<file path="config.mk">
export PLATFORM = ihp-sg13g2
export DESIGN_NAME = ps2_scancode_rx
export DESIGN_NICKNAME = d
export VERILOG_FILES = /design/src/rtl/ps2_pkg.sv /design/src/rtl/ps2_line_filter.sv /design/src/rtl/ps2_scancode_rx.sv
export SDC_FILE = /design/constraint.sdc
export NUM_CORES = 1
export LEC_CHECK = 0
export ABC_AREA = 1
export CAP_MARGIN = 40
export CORE_MARGIN = 24
export CORE_UTILIZATION = 55
export CTS_BUF_LIST = sg13g2_buf_4
export DETAILED_ROUTE_END_ITERATION = 7
export DONT_BUFFER_PORTS = 1
export GPL_ROUTABILITY_DRIVEN = 0
export PLACE_DENSITY_LB_ADDON = 0.1
export SYNTH_ARGS = -nofsm -noshare
export SYNTH_HDL_FRONTEND = slang
export SYNTH_HIERARCHICAL = 1
export SYNTH_SLANG_ARGS = --single-unit
</file>
<file path="constraint.sdc">
create_clock -name clk -period 2 [get_ports clk]
set_input_delay 0.3 -clock clk [delete_from_list [all_inputs] [get_ports clk]]
set_output_delay 0.3 -clock clk [all_outputs]
set_load 0.05 [all_outputs]
</file>
<file path="src/rtl/ps2_pkg.sv">
// ps2_pkg: shared types and constants for the PS/2 scancode receiver.
//   ps2_state_t  frame FSM state encoding
//   PS2_PFX_EXT  extended-key prefix byte (E0)
//   PS2_PFX_BRK  key-release prefix byte (F0)
//   ps2_event_t  one decoded key event as stored in the event FIFO
package ps2_pkg;

  typedef enum logic [1:0] {
    ST_IDLE,
    ST_DATA,
    ST_PARITY,
    ST_STOP
  } ps2_state_t;

  localparam logic [7:0] PS2_PFX_EXT = 8'hE0;
  localparam logic [7:0] PS2_PFX_BRK = 8'hF0;

  typedef struct packed {
    logic [7:0] code;
    logic       ext;
    logic       brk;
  } ps2_event_t;

endpackage

</file>
<file path="src/rtl/ps2_line_filter.sv">
// ps2_line_filter: brings one asynchronous PS/2 line into the clk domain
// and suppresses glitches.
//   clk   in   system clock
//   rst   in   synchronous, active-high reset (filtered line returns to 1)
//   din   in   raw asynchronous pin
//   dout  out  synchronised, filtered line
// The filtered value only follows the synchronised line once it has seen
// FILTER_LEN consecutive samples that disagree with the current output.
module ps2_line_filter #(
  parameter int unsigned FILTER_LEN = 8
) (
  input  logic clk,
  input  logic rst,
  input  logic din,
  output logic dout
);

  localparam int unsigned CW = (FILTER_LEN > 1) ? $clog2(FILTER_LEN) : 1;

  logic          sync1;
  logic          sync2;
  logic [CW-1:0] cnt;

  always_ff @(posedge clk) begin
    if (rst) begin
      sync1 <= 1'b1;
      sync2 <= 1'b1;
      dout  <= 1'b1;
      cnt   <= '0;
    end else begin
      sync1 <= din;
      sync2 <= sync1;
      // A sample that agrees with the output restarts the run.
      if (sync2 == dout) begin
        cnt <= '0;
      end else if (cnt == CW'(FILTER_LEN - 1)) begin
        dout <= sync2;
        cnt  <= '0;
      end else begin
        cnt <= cnt + CW'(1);
      end
    end
  end

endmodule

</file>
<file path="src/rtl/ps2_scancode_rx.sv">
// ps2_scancode_rx: PS/2 keyboard receiver running entirely in the clk domain.
// Frames start/8 data (LSB first)/odd parity/stop, folds E0/F0 prefixes into
// key events and queues them in a valid/ready FIFO.
//   clk, rst     system clock, synchronous active-high reset
//   kclk, kdata  asynchronous PS/2 pins
//   ev_valid     FIFO non-empty
//   ev_ready     consumer accepts head event
//   ev_code      head scancode (0 when empty)
//   ev_ext       head carried E0 (0 when empty)
//   ev_break     head carried F0 (0 when empty)
//   keycodeout   raw byte history, newest byte in [7:0]
//   err_parity   1-cycle pulse: parity wrong, stop bit good
//   err_frame    1-cycle pulse: stop bit low
//   err_timeout  1-cycle pulse: frame abandoned, kclk stalled
//   overflow     1-cycle pulse: event dropped because FIFO full
module ps2_scancode_rx
  import ps2_pkg::*;
#(
  parameter int unsigned FILTER_LEN     = 8,
  parameter int unsigned TIMEOUT_CYCLES = 200000,
  parameter int unsigned FIFO_DEPTH     = 4,
  parameter int unsigned HIST_BYTES     = 4
) (
  input  logic                    clk,
  input  logic                    rst,
  input  logic                    kclk,
  input  logic                    kdata,
  output logic                    ev_valid,
  input  logic                    ev_ready,
  output logic [7:0]              ev_code,
  output logic                    ev_ext,
  output logic                    ev_break,
  output logic [8*HIST_BYTES-1:0] keycodeout,
  output logic                    err_parity,
  output logic                    err_frame,
  output logic                    err_timeout,
  output logic                    overflow
);

  localparam int unsigned TCW  = $clog2(TIMEOUT_CYCLES);
  localparam int unsigned PW   = $clog2(FIFO_DEPTH);
  localparam int unsigned CNTW = PW + 1;

  // ---------------------------------------------------------------- inputs
  logic kclk_f;
  logic kdata_f;
  logic kclk_prev;
  logic fall;

  ps2_line_filter #(.FILTER_LEN(FILTER_LEN)) u_filt_kclk (
    .clk  (clk),
    .rst  (rst),
    .din  (kclk),
    .dout (kclk_f)
  );

  ps2_line_filter #(.FILTER_LEN(FILTER_LEN)) u_filt_kdata (
    .clk  (clk),
    .rst  (rst),
    .din  (kdata),
    .dout (kdata_f)
  );

  always_ff @(posedge clk) begin
    if (rst) kclk_prev <= 1'b1;
    else     kclk_prev <= kclk_f;
  end

  assign fall = kclk_prev & ~kclk_f;

  // ------------------------------------------------- frame FSM and timeout
  ps2_state_t     state;
  logic [2:0]     bitcnt;
  logic [7:0]     shreg;
  logic           par;
  logic [TCW-1:0] tcnt;
  logic           byte_stb;
  logic [7:0]     byte_q;

  always_ff @(posedge clk) begin
    if (rst) begin
      state       <= ST_IDLE;
      bitcnt      <= '0;
      shreg       <= '0;
      par         <= 1'b0;
      tcnt        <= '0;
      byte_stb    <= 1'b0;
      byte_q      <= '0;
      err_parity  <= 1'b0;
      err_frame   <= 1'b0;
      err_timeout <= 1'b0;
    end else begin
      byte_stb    <= 1'b0;
      err_parity  <= 1'b0;
      err_frame   <= 1'b0;
      err_timeout <= 1'b0;
      // A fall always restarts the stall counter, even on the cycle the
      // counter would otherwise expire.
      if (fall) begin
        tcnt <= '0;
        case (state)
          ST_IDLE: begin
            if (!kdata_f) begin
              state  <= ST_DATA;
              bitcnt <= '0;
            end
          end
          ST_DATA: begin
            shreg  <= {kdata_f, shreg[7:1]};
            bitcnt <= bitcnt + 3'd1;
            if (bitcnt == 3'd7) state <= ST_PARITY;
          end
          ST_PARITY: begin
            par   <= kdata_f;
            state <= ST_STOP;
          end
          ST_STOP: begin
            state <= ST_IDLE;
            if (!kdata_f) begin
              err_frame <= 1'b1;
            end else if (!(^{shreg, par})) begin
              err_parity <= 1'b1;
            end else begin
              byte_stb <= 1'b1;
              byte_q   <= shreg;
            end
          end
          default: state <= ST_IDLE;
        endcase
      end else if (state == ST_IDLE) begin
        tcnt <= '0;
      end else if (tcnt == TCW'(TIMEOUT_CYCLES - 1)) begin
        err_timeout <= 1'b1;
        state       <= ST_IDLE;
        tcnt        <= '0;
      end else begin
        tcnt <= tcnt + TCW'(1);
      end
    end
  end

  // ------------------------------------- prefix decode, history, event FIFO
  logic                      ext_flag;
  logic                      brk_flag;
  logic                      is_ext;
  logic                      is_brk;
  logic                      push_ev;
  logic                      pop_ev;
  logic                      full;
  logic                      do_push;
  logic [8*HIST_BYTES+7:0]   hist_sh;
  ps2_event_t                new_ev;
  ps2_event_t                head;
  ps2_event_t                fifo_mem [FIFO_DEPTH];
  logic [PW-1:0]             wptr;
  logic [PW-1:0]             rptr;
  logic [CNTW-1:0]           count;

  always_comb begin
    is_ext      = (byte_q == PS2_PFX_EXT);
    is_brk      = (byte_q == PS2_PFX_BRK);
    push_ev     = byte_stb && !is_ext && !is_brk;
    pop_ev      = ev_valid && ev_ready;
    full        = (count == CNTW'(FIFO_DEPTH));
    // When full, a simultaneous pop frees the slot this push needs.
    do_push     = push_ev && (!full || pop_ev);
    hist_sh     = {keycodeout, byte_q};
    new_ev      = '0;
    new_ev.code = byte_q;
    new_ev.ext  = ext_flag;
    new_ev.brk  = brk_flag;
    head        = fifo_mem[rptr];
  end

  always_ff @(posedge clk) begin
    if (rst) begin
      ext_flag   <= 1'b0;
      brk_flag   <= 1'b0;
      keycodeout <= '0;
      wptr       <= '0;
      rptr       <= '0;
      count      <= '0;
      overflow   <= 1'b0;
      for (int unsigned i = 0; i < FIFO_DEPTH; i++) fifo_mem[i] <= '0;
    end else begin
      overflow <= 1'b0;
      if (byte_stb) begin
        keycodeout <= hist_sh[8*HIST_BYTES-1:0];
        if (is_ext) begin
          ext_flag <= 1'b1;
        end else if (is_brk) begin
          brk_flag <= 1'b1;
        end else begin
          // Flags clear even when the event itself is dropped.
          ext_flag <= 1'b0;
          brk_flag <= 1'b0;
        end
      end
      if (do_push) begin
        fifo_mem[wptr] <= new_ev;
        wptr           <= wptr + PW'(1);
      end
      if (push_ev && !do_push) overflow <= 1'b1;
      if (pop_ev) rptr <= rptr + PW'(1);
      case ({do_push, pop_ev})
        2'b10:   count <= count + CNTW'(1);
        2'b01:   count <= count - CNTW'(1);
        default: count <= count;
      endcase
    end
  end

  assign ev_valid = (count != '0);
  assign ev_code  = ev_valid ? head.code : '0;
  assign ev_ext   = ev_valid ? head.ext  : 1'b0;
  assign ev_break = ev_valid ? head.brk  : 1'b0;

endmodule

</file>
<file path="ihp-sg13g2_excerpts/config.mk">
# Excerpt of ihp-sg13g2/config.mk
# A value set with ?= is a default, which the design's own settings replace.
export DONT_USE_CELLS += \
sg13g2_lgcp_1 \
sg13g2_sighold \
sg13g2_slgcp_1 \
sg13g2_dfrbp_2
export IO_PLACER_V ?= Metal2
export IO_PLACER_H ?= Metal3
export CORE_MARGIN ?= 17.5
export PLACE_DENSITY ?= 0.65
export MIN_ROUTING_LAYER    ?= Metal2
export MAX_ROUTING_LAYER    ?= Metal5
</file>
<file path="ihp-sg13g2_excerpts/tech.lef">
# Excerpt of ihp-sg13g2/lef/sg13g2_tech.lef
LAYER Metal2
  TYPE ROUTING ;
  DIRECTION VERTICAL ;
  PITCH 0.48 ;
  WIDTH 0.20 ;
END Metal2
LAYER Metal3
  TYPE ROUTING ;
  DIRECTION HORIZONTAL ;
  PITCH 0.42 ;
  WIDTH 0.20 ;
END Metal3
LAYER Metal4
  TYPE ROUTING ;
  DIRECTION VERTICAL ;
  PITCH 0.48 ;
  WIDTH 0.20 ;
END Metal4
LAYER Metal5
  TYPE ROUTING ;
  DIRECTION HORIZONTAL ;
  PITCH 0.42 ;
  WIDTH 0.20 ;
END Metal5
# Excerpt of ihp-sg13g2/lef/sg13g2_stdcell.lef
SITE CoreSite
  CLASS CORE ;
  SIZE 0.48 BY 3.78 ;
END CoreSite
</file>
<file path="ihp-sg13g2_excerpts/setRC.tcl">
# Excerpt of ihp-sg13g2/setRC.tcl
# kohm/um and pF/um, for estimates until the routed wires are extracted.
set_layer_rc -layer Metal2 -resistance 2.53519E-03 -capacitance 1.69121E-04
set_layer_rc -layer Metal3 -resistance 1.54329E-03 -capacitance 1.82832E-04
set_layer_rc -layer Metal4 -resistance 6.31424E-04 -capacitance 1.66454E-04
set_layer_rc -layer Metal5 -resistance 6.84051E-04 -capacitance 8.57431E-05
set_wire_rc -signal -resistance 2.07259E-03 -capacitance 1.73072E-04
set_wire_rc -clock -resistance 2.48603E-03 -capacitance 1.44812E-04
</file>
<file path="ihp-sg13g2_excerpts/cells.lib">
/* Excerpt of the cell library that the flow read, with its values unchanged. It holds, for a
   selection of cell families, the type with the most instances after synthesis. Some cells of the
   worst setup path after synthesis are included. Delay tables are given for some arcs of that path.
   Further tables are examples, with their first few index points only. Everything else is left out.
   */
/* ihp-sg13g2/lib/sg13g2_stdcell_typ_1p20V_25C.lib */
library (sg13g2_stdcell_typ_1p20V_25C) {
  delay_model : table_lookup;
  capacitive_load_unit (1,pf);
  leakage_power_unit : "1pW";
  time_unit : "1ns";
  voltage_unit : "1V";
  nom_temperature : 25;
  nom_voltage : 1.2;
  operating_conditions (sg13g2_stdcell_typ_1p20V_25C) {
    process : 1;
    temperature : 25;
    voltage : 1.2;
  }
  lu_table_template (TIMING_DELAY_7x7ds1) {
    variable_1 : input_net_transition;
    variable_2 : total_output_net_capacitance;
  }
  power_lut_template (passive_POWER_7x1ds1) {
    variable_1 : input_transition_time;
  }
  cell (sg13g2_dfrbpq_1) {
    area : 48.9888;
    cell_leakage_power : 510.516;
    pin (Q) {
      direction : "output";
      function : "IQ";
    }
    pin (CLK) {
      direction : "input";
      capacitance : 0.00276968;
      rise_capacitance : 0.00296935;
      fall_capacitance : 0.00253673;
      internal_power () {
        rise_power (passive_POWER_7x1ds1) {
          index_1 ("0.0186, 0.0966");
          values ( \
            "0.0110468, 0.0106605" \
          );
        }
      }
    }
    pin (D) {
      direction : "input";
      capacitance : 0.00141962;
      rise_capacitance : 0.00140953;
      fall_capacitance : 0.00142972;
    }
    pin (RESET_B) {
      direction : "input";
      capacitance : 0.00508666;
      rise_capacitance : 0.00509659;
      fall_capacitance : 0.00507838;
    }
    ff (IQ,IQN) {
      clear : "RESET_B'";
      clocked_on : "CLK";
      next_state : "D";
    }
  }
  cell (sg13g2_inv_1) {
    area : 5.4432;
    cell_leakage_power : 63.0032;
    pin (Y) {
      direction : "output";
      function : "!(A)";
    }
    pin (A) {
      direction : "input";
      capacitance : 0.00286745;
      rise_capacitance : 0.0029192;
      fall_capacitance : 0.00281571;
    }
  }
  cell (sg13g2_nand4_1) {
    area : 10.8864;
    pin (Y) {
      direction : "output";
      function : "!(A*B*C*D)";
      timing () {
        related_pin : "A";
        timing_sense : negative_unate;
        timing_type : combinational;
        cell_fall (TIMING_DELAY_7x7ds1) {
          index_1 ("0.0186, 0.0966, 0.174, 0.3294, 0.6408, 1.263, 2.5074");
          index_2 ("0.001, 0.0234, 0.039, 0.0648, 0.108, 0.18, 0.3");
          values ( \
            "0.0571422, 0.23621, 0.358715, 0.560983, 0.899797, 1.46363, 2.40448", \
            "0.0832838, 0.269501, 0.392465, 0.595222, 0.934148, 1.49842, 2.43911", \
            "0.101703, 0.302745, 0.426483, 0.629321, 0.968394, 1.53301, 2.47339", \
            "0.128065, 0.362824, 0.492718, 0.69756, 1.03638, 1.60097, 2.54196", \
            "0.166688, 0.458366, 0.607765, 0.829731, 1.17673, 1.74079, 2.68016", \
            "0.222943, 0.598115, 0.783269, 1.04512, 1.43144, 2.02012, 2.9652", \
            "0.306275, 0.798252, 1.03454, 1.36326, 1.83016, 2.50546, 3.51282" \
          );
        }
      }
    }
    pin (A) {
      direction : "input";
      capacitance : 0.00287103;
      rise_capacitance : 0.00290247;
      fall_capacitance : 0.00283958;
    }
    pin (B) {
      direction : "input";
      capacitance : 0.00301034;
      rise_capacitance : 0.00310698;
      fall_capacitance : 0.00291369;
    }
    pin (C) {
      direction : "input";
      capacitance : 0.00302907;
      rise_capacitance : 0.00313842;
      fall_capacitance : 0.00291972;
    }
    pin (D) {
      direction : "input";
      capacitance : 0.00299934;
      rise_capacitance : 0.00312127;
      fall_capacitance : 0.00287742;
    }
  }
  cell (sg13g2_nor2b_2) {
    area : 12.7008;
    pin (Y) {
      direction : "output";
      function : "!(A+!B_N)";
      timing () {
        related_pin : "B_N";
        timing_sense : positive_unate;
        timing_type : combinational;
        cell_rise (TIMING_DELAY_7x7ds1) {
          index_1 ("0.0186, 0.0966, 0.174, 0.3294, 0.6408, 1.263, 2.5074");
          index_2 ("0.001, 0.0468, 0.078, 0.1296, 0.216, 0.36, 0.6");
          values ( \
            "0.0785573, 0.213982, 0.30378, 0.452294, 0.700361, 1.11411, 1.80351", \
            "0.116584, 0.252127, 0.34221, 0.490906, 0.739416, 1.15316, 1.84362", \
            "0.14183, 0.278166, 0.368214, 0.51686, 0.765546, 1.17908, 1.86885", \
            "0.178896, 0.316831, 0.406917, 0.555457, 0.803968, 1.21797, 1.90772", \
            "0.230183, 0.372619, 0.462722, 0.611102, 0.859727, 1.27363, 1.96328", \
            "0.299348, 0.451771, 0.541562, 0.690273, 0.938432, 1.35275, 2.04218", \
            "0.39223, 0.563752, 0.653312, 0.801278, 1.05065, 1.46385, 2.15312" \
          );
        }
      }
    }
    pin (A) {
      direction : "input";
      capacitance : 0.00567165;
      rise_capacitance : 0.00582798;
      fall_capacitance : 0.00551533;
    }
    pin (B_N) {
      direction : "input";
      capacitance : 0.00268047;
      rise_capacitance : 0.00272502;
      fall_capacitance : 0.00263592;
    }
  }
  cell (sg13g2_o21ai_1) {
    area : 9.072;
    cell_leakage_power : 126.64;
    pin (Y) {
      direction : "output";
      function : "!((A1+A2)*B1)";
    }
    pin (A1) {
      direction : "input";
      capacitance : 0.00337155;
      rise_capacitance : 0.00346418;
      fall_capacitance : 0.00327892;
    }
    pin (A2) {
      direction : "input";
      capacitance : 0.0033406;
      rise_capacitance : 0.00352754;
      fall_capacitance : 0.00315366;
    }
    pin (B1) {
      direction : "input";
      capacitance : 0.00320963;
      rise_capacitance : 0.00329962;
      fall_capacitance : 0.00311964;
    }
  }
}
</file>
Yosys cells after proc, flatten, opt, wreduce, memory -nomap -nowiden
Memories as Yosys holds them, arrays and structs flattened. A register that Yosys moved wholly into a read port is not among the register bits.
Cells that the tools add are included.
{ "totals": {"regBits": 99, "latch_bits": 0, "ram_bits": 40, "rom_bits": 0, "in_bits": 5, "out_inout_bits": 47, "word_cells": 123, "mem_count": 1} }
{ "mem_list": {"columns": ["name", "depth", "width", "rd", "rd_ports_with_merged_regs", "wr", "line_no", "source"], "rows": [
  ["fifo_mem", 4, 10, 1, 1, 4, "ps2_scancode_rx.sv:154", "ps2_event_t fifo_mem [FIFO_DEPTH];"]
]} }
{ "op_classes": {"addsub": 8, "mul": 0, "div": 0, "order_cmp": 0, "eq_ne": 18, "n_shift": 0, "n_mux": 30, "n_bitwise": 8, "reduce_logical": 32} }
{ "ops": {"columns": ["operator", "count"], "rows": [
  ["$add 18x1->18 const B", 1],
  ["$eq 18x18->1 const B", 1],
  ["$eq 8x8->1 const B", 2],
  ["$mux 1", 16],
  ["$mux 2", 8],
  ["$add 3x1->3 const B", 4],
  ["$eq 3x3->1 const B", 4],
  ["$pmux 3 s2", 2],
  ["$reduce_and 2->1", 6],
  ["$reduce_or 3->1", 4],
  ["$mux 10", 1],
  ["$reduce_or 10->1", 1],
  ["$reduce_xor 9->1", 1],
  ["$mux 8", 1],
  ["$pmux 2 s4", 1],
  ["$reduce_and 4->1", 2],
  ["$reduce_or 4->1", 2],
  ["$not 1->1", 7],
  ["$eq 2x2->1 const B", 3],
  ["$ne 2x2->1 const B", 3],
  ["$reduce_bool 2->1", 3],
  ["$logic_and 1x1->1", 5],
  ["$add 2x1->2 const B", 2],
  ["$eq 2x1->1 const B", 2],
  ["other kinds (10)", 14]
]} }

Depth between registers and ports, before layout
{ "logic_depth": {"depth_word": 10, "mapped_depth": 11, "ltp_nobuf": 11} }

By module
The synthesis kept the hierarchy.
{ "by_module_without_submodules": {"columns": ["module", "n_inst", "cells_each", "area_per_inst_um2", "seq_area_each_um2"], "rows": [
  ["ps2_scancode_rx", 1, 643, 10527.1, 6319.6],
  ["ps2_line_filter", 2, 23, 448.2, 293.9]
]} }

Worst setup path after synthesis
Ideal clock, no wire load.
{ "synth_timing": {"path_type": "reg2reg", "startpoint": "register tcnt[0]", "endpoint": "register tcnt[17]", "setup_time_ns": 0.119, "arrival_ns": 1.329, "t_required_ns": 1.881, "setup_slack_ns": 0.552, "path_stages_with_launch": 10, "path_buffers": 0, "period_less_slack_ns": 1.448, "path_cell_list": "dfrbpq_1 -> nand3_1 -> nor3_2 -> nand4_1 -> nor3_2 -> nand4_1 -> nor3_2 -> nand3_1 -> nand2b_2 -> nor2b_2"} }
{ "synth_via": {"elab_chain_len": 2, "elab_cells_between_ends": 3, "cone_classes": "add/sub (1); eq/ne (1); reduce/logical (1)"} }
{ "synth_lines": {"columns": ["element", "line_no", "source"], "rows": [
  ["start, declared", "ps2_scancode_rx.sv:76", "logic [TCW-1:0] tcnt;"],
  ["start signal, assigned", "ps2_scancode_rx.sv:137", "tcnt <= tcnt + TCW'(1);"],
  ["branches (longest 2 deep; another with $add 18x1->18)", null, null]
]} }
Several ways; the timed one is not identified.
A chain may end at the register's enable or synchronous reset.

The excerpt's cells in the synthesized netlist
{ "synth_cells_by_type": {"columns": ["cell", "count", "total_area_um2"], "rows": [
  ["dfrbpq_1", 141, 6907.4],
  ["o21ai_1", 116, 1052.4],
  ["inv_1", 90, 489.9],
  ["nand4_1", 6, 65.3],
  ["nor2b_2", 1, 12.7],
  ["other types (20)", 335, 2895.7],
  ["all cells", 689, 11423.4]
]} }

Cell delays on the worst setup path before layout
Ideal clock, no wire load.
{ "synth_path_start": {"path_type": "reg2reg", "launch_clock_arrival_ns": 0.0000} }
{ "synth_arcs": {"columns": ["cell", "pins", "edges", "input_slew_ns", "fanout", "load_pF", "cell_delay_ns"], "rows": [
  ["dfrbpq_1", "CLK->Q", "rise->rise", 0.0000, 4, 0.0119, 0.1789],
  ["nand3_1", "A->Y", "rise->fall", 0.0589, 3, 0.0111, 0.1210],
  ["nor3_2", "C->Y", "fall->rise", 0.1181, 4, 0.0118, 0.1248],
  ["nand4_1", "A->Y", "rise->fall", 0.1221, 3, 0.0111, 0.1752],
  ["nor3_2", "C->Y", "fall->rise", 0.1660, 4, 0.0118, 0.1360],
  ["nand4_1", "A->Y", "rise->fall", 0.1286, 3, 0.0111, 0.1773],
  ["nor3_2", "C->Y", "fall->rise", 0.1670, 5, 0.0149, 0.1518],
  ["nand3_1", "A->Y", "rise->fall", 0.1464, 2, 0.0084, 0.1324],
  ["nand2b_2", "B->Y", "fall->rise", 0.1109, 1, 0.0027, 0.0439],
  ["nor2b_2", "B_N->Y", "rise->rise", 0.0340, 1, 0.0014, 0.0872]
]} }
{ "synth_capture": {"arrival_ns": 1.3286, "t_required_ns": 1.8806, "setup_slack_ns": 0.5520} }

==> impl_metrics.yaml <==
logic_synthesis:
  synth_cells: 689
  synth_seq_cells: 141
  synth.largest_area_cell: "dfrbpq_1"
  syn-cell-area_mm2: 0.0114
  syn_avg_cell_area_um2: 16.6
  synth_cell_type_count: 25
  synth_ff_type: "dfrbpq_1"
  seq_area_frac_synth_pct: 60.5
  yosys_warnings: 5
  synth_top_cells_by_area: "dfrbpq_1 60%, o21ai_1 9.2%, a21oi_1 6.2%, nand2_1 4.5%, inv_1 4.3%"
  netlist.area_leader.share_pct: 60.5
critical_path:
  crit_fanout: 8
  crit_top_cell: "buf_1"
  worstPathCellList: "buf_1 > buf_1 > o21ai_1 > a21o_1 > a21oi_1 > buf_1"
  cp.required_ps: 1700
  crit_path_end_kind: "output pin"
  slowest_delay_ps: 250
  path_class: "register to output pin"
  worst_path_dominant_cell_family: "buffers and inverters"
  arrival_ps: 1540
  crit_slowest_cell: "dfrbpq_1"
  crit_path_start_kind: "register"
  worst-path-buf-inv: 3
cts:
  h-tree-depth: 5
  clockBufferDepth: 3
  cts.sinks: 141
  postCtsHoldBufs: 3
  clkLatencyLatePin_ps: 380
  ctsResizeCount: 0
  path_clk_slew_ps: 40
  cts_tree: "done"
  cts_setup_buffers: 0
  cts_buffers: 49
  root_buffer: "buf_4"
global_routing:
  antenna_found_initial: 0
  grtUsageTotal_pct: 7.12
  grt_max_degree: 17
  globalRouteOverflowTotal: 0
  grt_pass1_wl_um: 31100
  grt_util_metal3_pct: 11.1
  metal2_usage_pct: 18.1
  metal4_usage_pct: 0.0365
  grt_pass1_vias: 5118
  busiest_layer: "Metal2"
placed_design:
  dpl_cell_area_mm2: 0.0125
  hpwl_um: 14200
  dp_cells: 842
  io_buffer_count: 0
layout:
  diodes: 0
  nets: 903
  nFillCells: 1019
  fin_cells: 909
  drive_above_1_share_pct: 5.94
  layout_common_cells: "141 x dfrbpq_1, 141 x tiehi, 116 x o21ai_1, 103 x inv_1, 78 x a21oi_1"
  fin_area_mm2: 0.0134
  finish.utilization_pct: 66.5
  area_growth_pct: 17.2
detailed_routing:
  num_vias: 4988
  drt_iter0_drc: 237
  drc_errors: 0
  first_pass_iters: 6
  wirelength_um: 19200
  postRouteAntennaNets: 0
  via_per_inst: 5.49
  routedWlPerCell_um: 21.2
min_path:
  hold_class: "input port to register"
die:
  dieArea_mm2: 0.0369
  rows: 37
  start_util_pct: 56.7
  die_x_um: 192
  core-area_mm2: 0.0201
  ios: 52
  nWellTaps: 0
  chipHeight_um: 192
power_and_ir_drop:
  ir_drop_mv: 7.40
  power.leakage_nw: 472
  p_per_area_mw_per_mm2: 456
sta:
  hold_viol_final: 0
  slew-limit-headroom_pct: 80.1
  period_needed_ps: 1840
  fin_setup_tns_ps: 0
  max_freq_mhz: 543
  tightestPinTransition_ps: 498
  final.period_utilization_pct: 92.0
  rsz0062_at_grt: "no"
  drv_fanout: 1
  setup_viol: 0
  fin_worst_skew_ps: 9.64
  hold_ws_ps: 51.3
  report.final.slew_viol_count: 0
run_status:
  violations: "fanout limit"
  status: "finished, violations left"
run:
  max-cap-violations: 0
## power by group
group          internal [mW]  switching [mW]
Combinational          0.143           0.415
Sequential              3.87          0.0310
Clock                  0.912           0.730
Total                   4.92            1.18
## flip-flops by register name (all words and copies together) (netlist names), 2 cells and up, named ones only
name	cells
bitcnt	3
byte_q	8
count	3
fifo_mem	40
keycodeout	32
rptr	2
shreg	8
state	2
tcnt	18
u_filt_kclk/cnt	3
u_filt_kdata/cnt	3
wptr	2
## layout make-up
| cell class | instances | area, um^2 | share of cell area, % |
|---|---|---|---|
| Clock inverter | 13 | 70.8 | 0.529 |
| Sequential cell | 141 | 6910 | 51.6 |
| Multi-Input combinational cell | 422 | 3760 | 28.1 |
| Tie cell | 141 | 1020 | 7.64 |
| Inverter | 90 | 490 | 3.66 |
| Clock buffer | 49 | 711 | 5.31 |
| Timing Repair Buffer | 53 | 421 | 3.14 |
## per-layer routing
layer / up-vias / part of all wire [%] / wire [um]
Metal1: 2666 / - / -
Metal2: 2233 / 55 / 10600
Metal3: 89 / 43 / 8230
Metal4: 0 / 2.1 / 400
Metal5: - / 0 / 0
## worst reg2reg max path, delay by kind of cell (launching register included)
kind                   cells  stage delay (ps)
AND/OR/NAND/NOR            8              980
buffers and inverters      3              410
flip-flops                 1              170
AO/OA/AOI/OAI              1               50
## logic make-up after synthesis
| family | share of synthesized area (%) |
|---|---|
| flops | 60.5 |
| compound gates | 17.0 |
| buf+inv | 6.39 |
| xor+xnor | 1.40 |
| other cells | 0.191 |
| simple gates | 14.6 |
## final timing paths
path                                start                           end  slack [ps]  cells after the start
min reg2reg  u_filt_kclk/sync1$_SDFF_PP1_  u_filt_kclk/sync2$_SDFF_PP1_         280                      1
min                                   rst  u_filt_kclk/sync1$_SDFF_PP1_          50                      2
max                              register                      ev_break         160                      6
max reg2reg        byte_q[2]$_SDFFE_PP0P_  fifo_mem[0][3]$_SDFFCE_PN0P_         270                     12
## per-stage QoR
| stage | worst slack, ps | total power [mW] |
|---|---|---|
| 6_report | 160 | 6.10 |
| 5_1_grt | 4.81 | 6.33 |
| 4_1_cts | 131 | 6.13 |
| 3_5_place_dp | 281 | 4.49 |
| 3_3_place_gp | 420 | 4.47 |
| 2_1_floorplan | 552 | 4.37 |
## cell usage after synthesis, types with 4 or more instances
library cell and count:
buf_1 33, nand4_1 6, xor2_1 4, nand3_1 13, dfrbpq_1 141, nor3_1 28, a21oi_1 78, a21o_1 12
o21ai_1 116, nand2b_1 4, xnor2_1 7, nand2_1 71, inv_1 90, nor2_1 54, nor2b_1 14
Power figures use the tool's default switching activity.
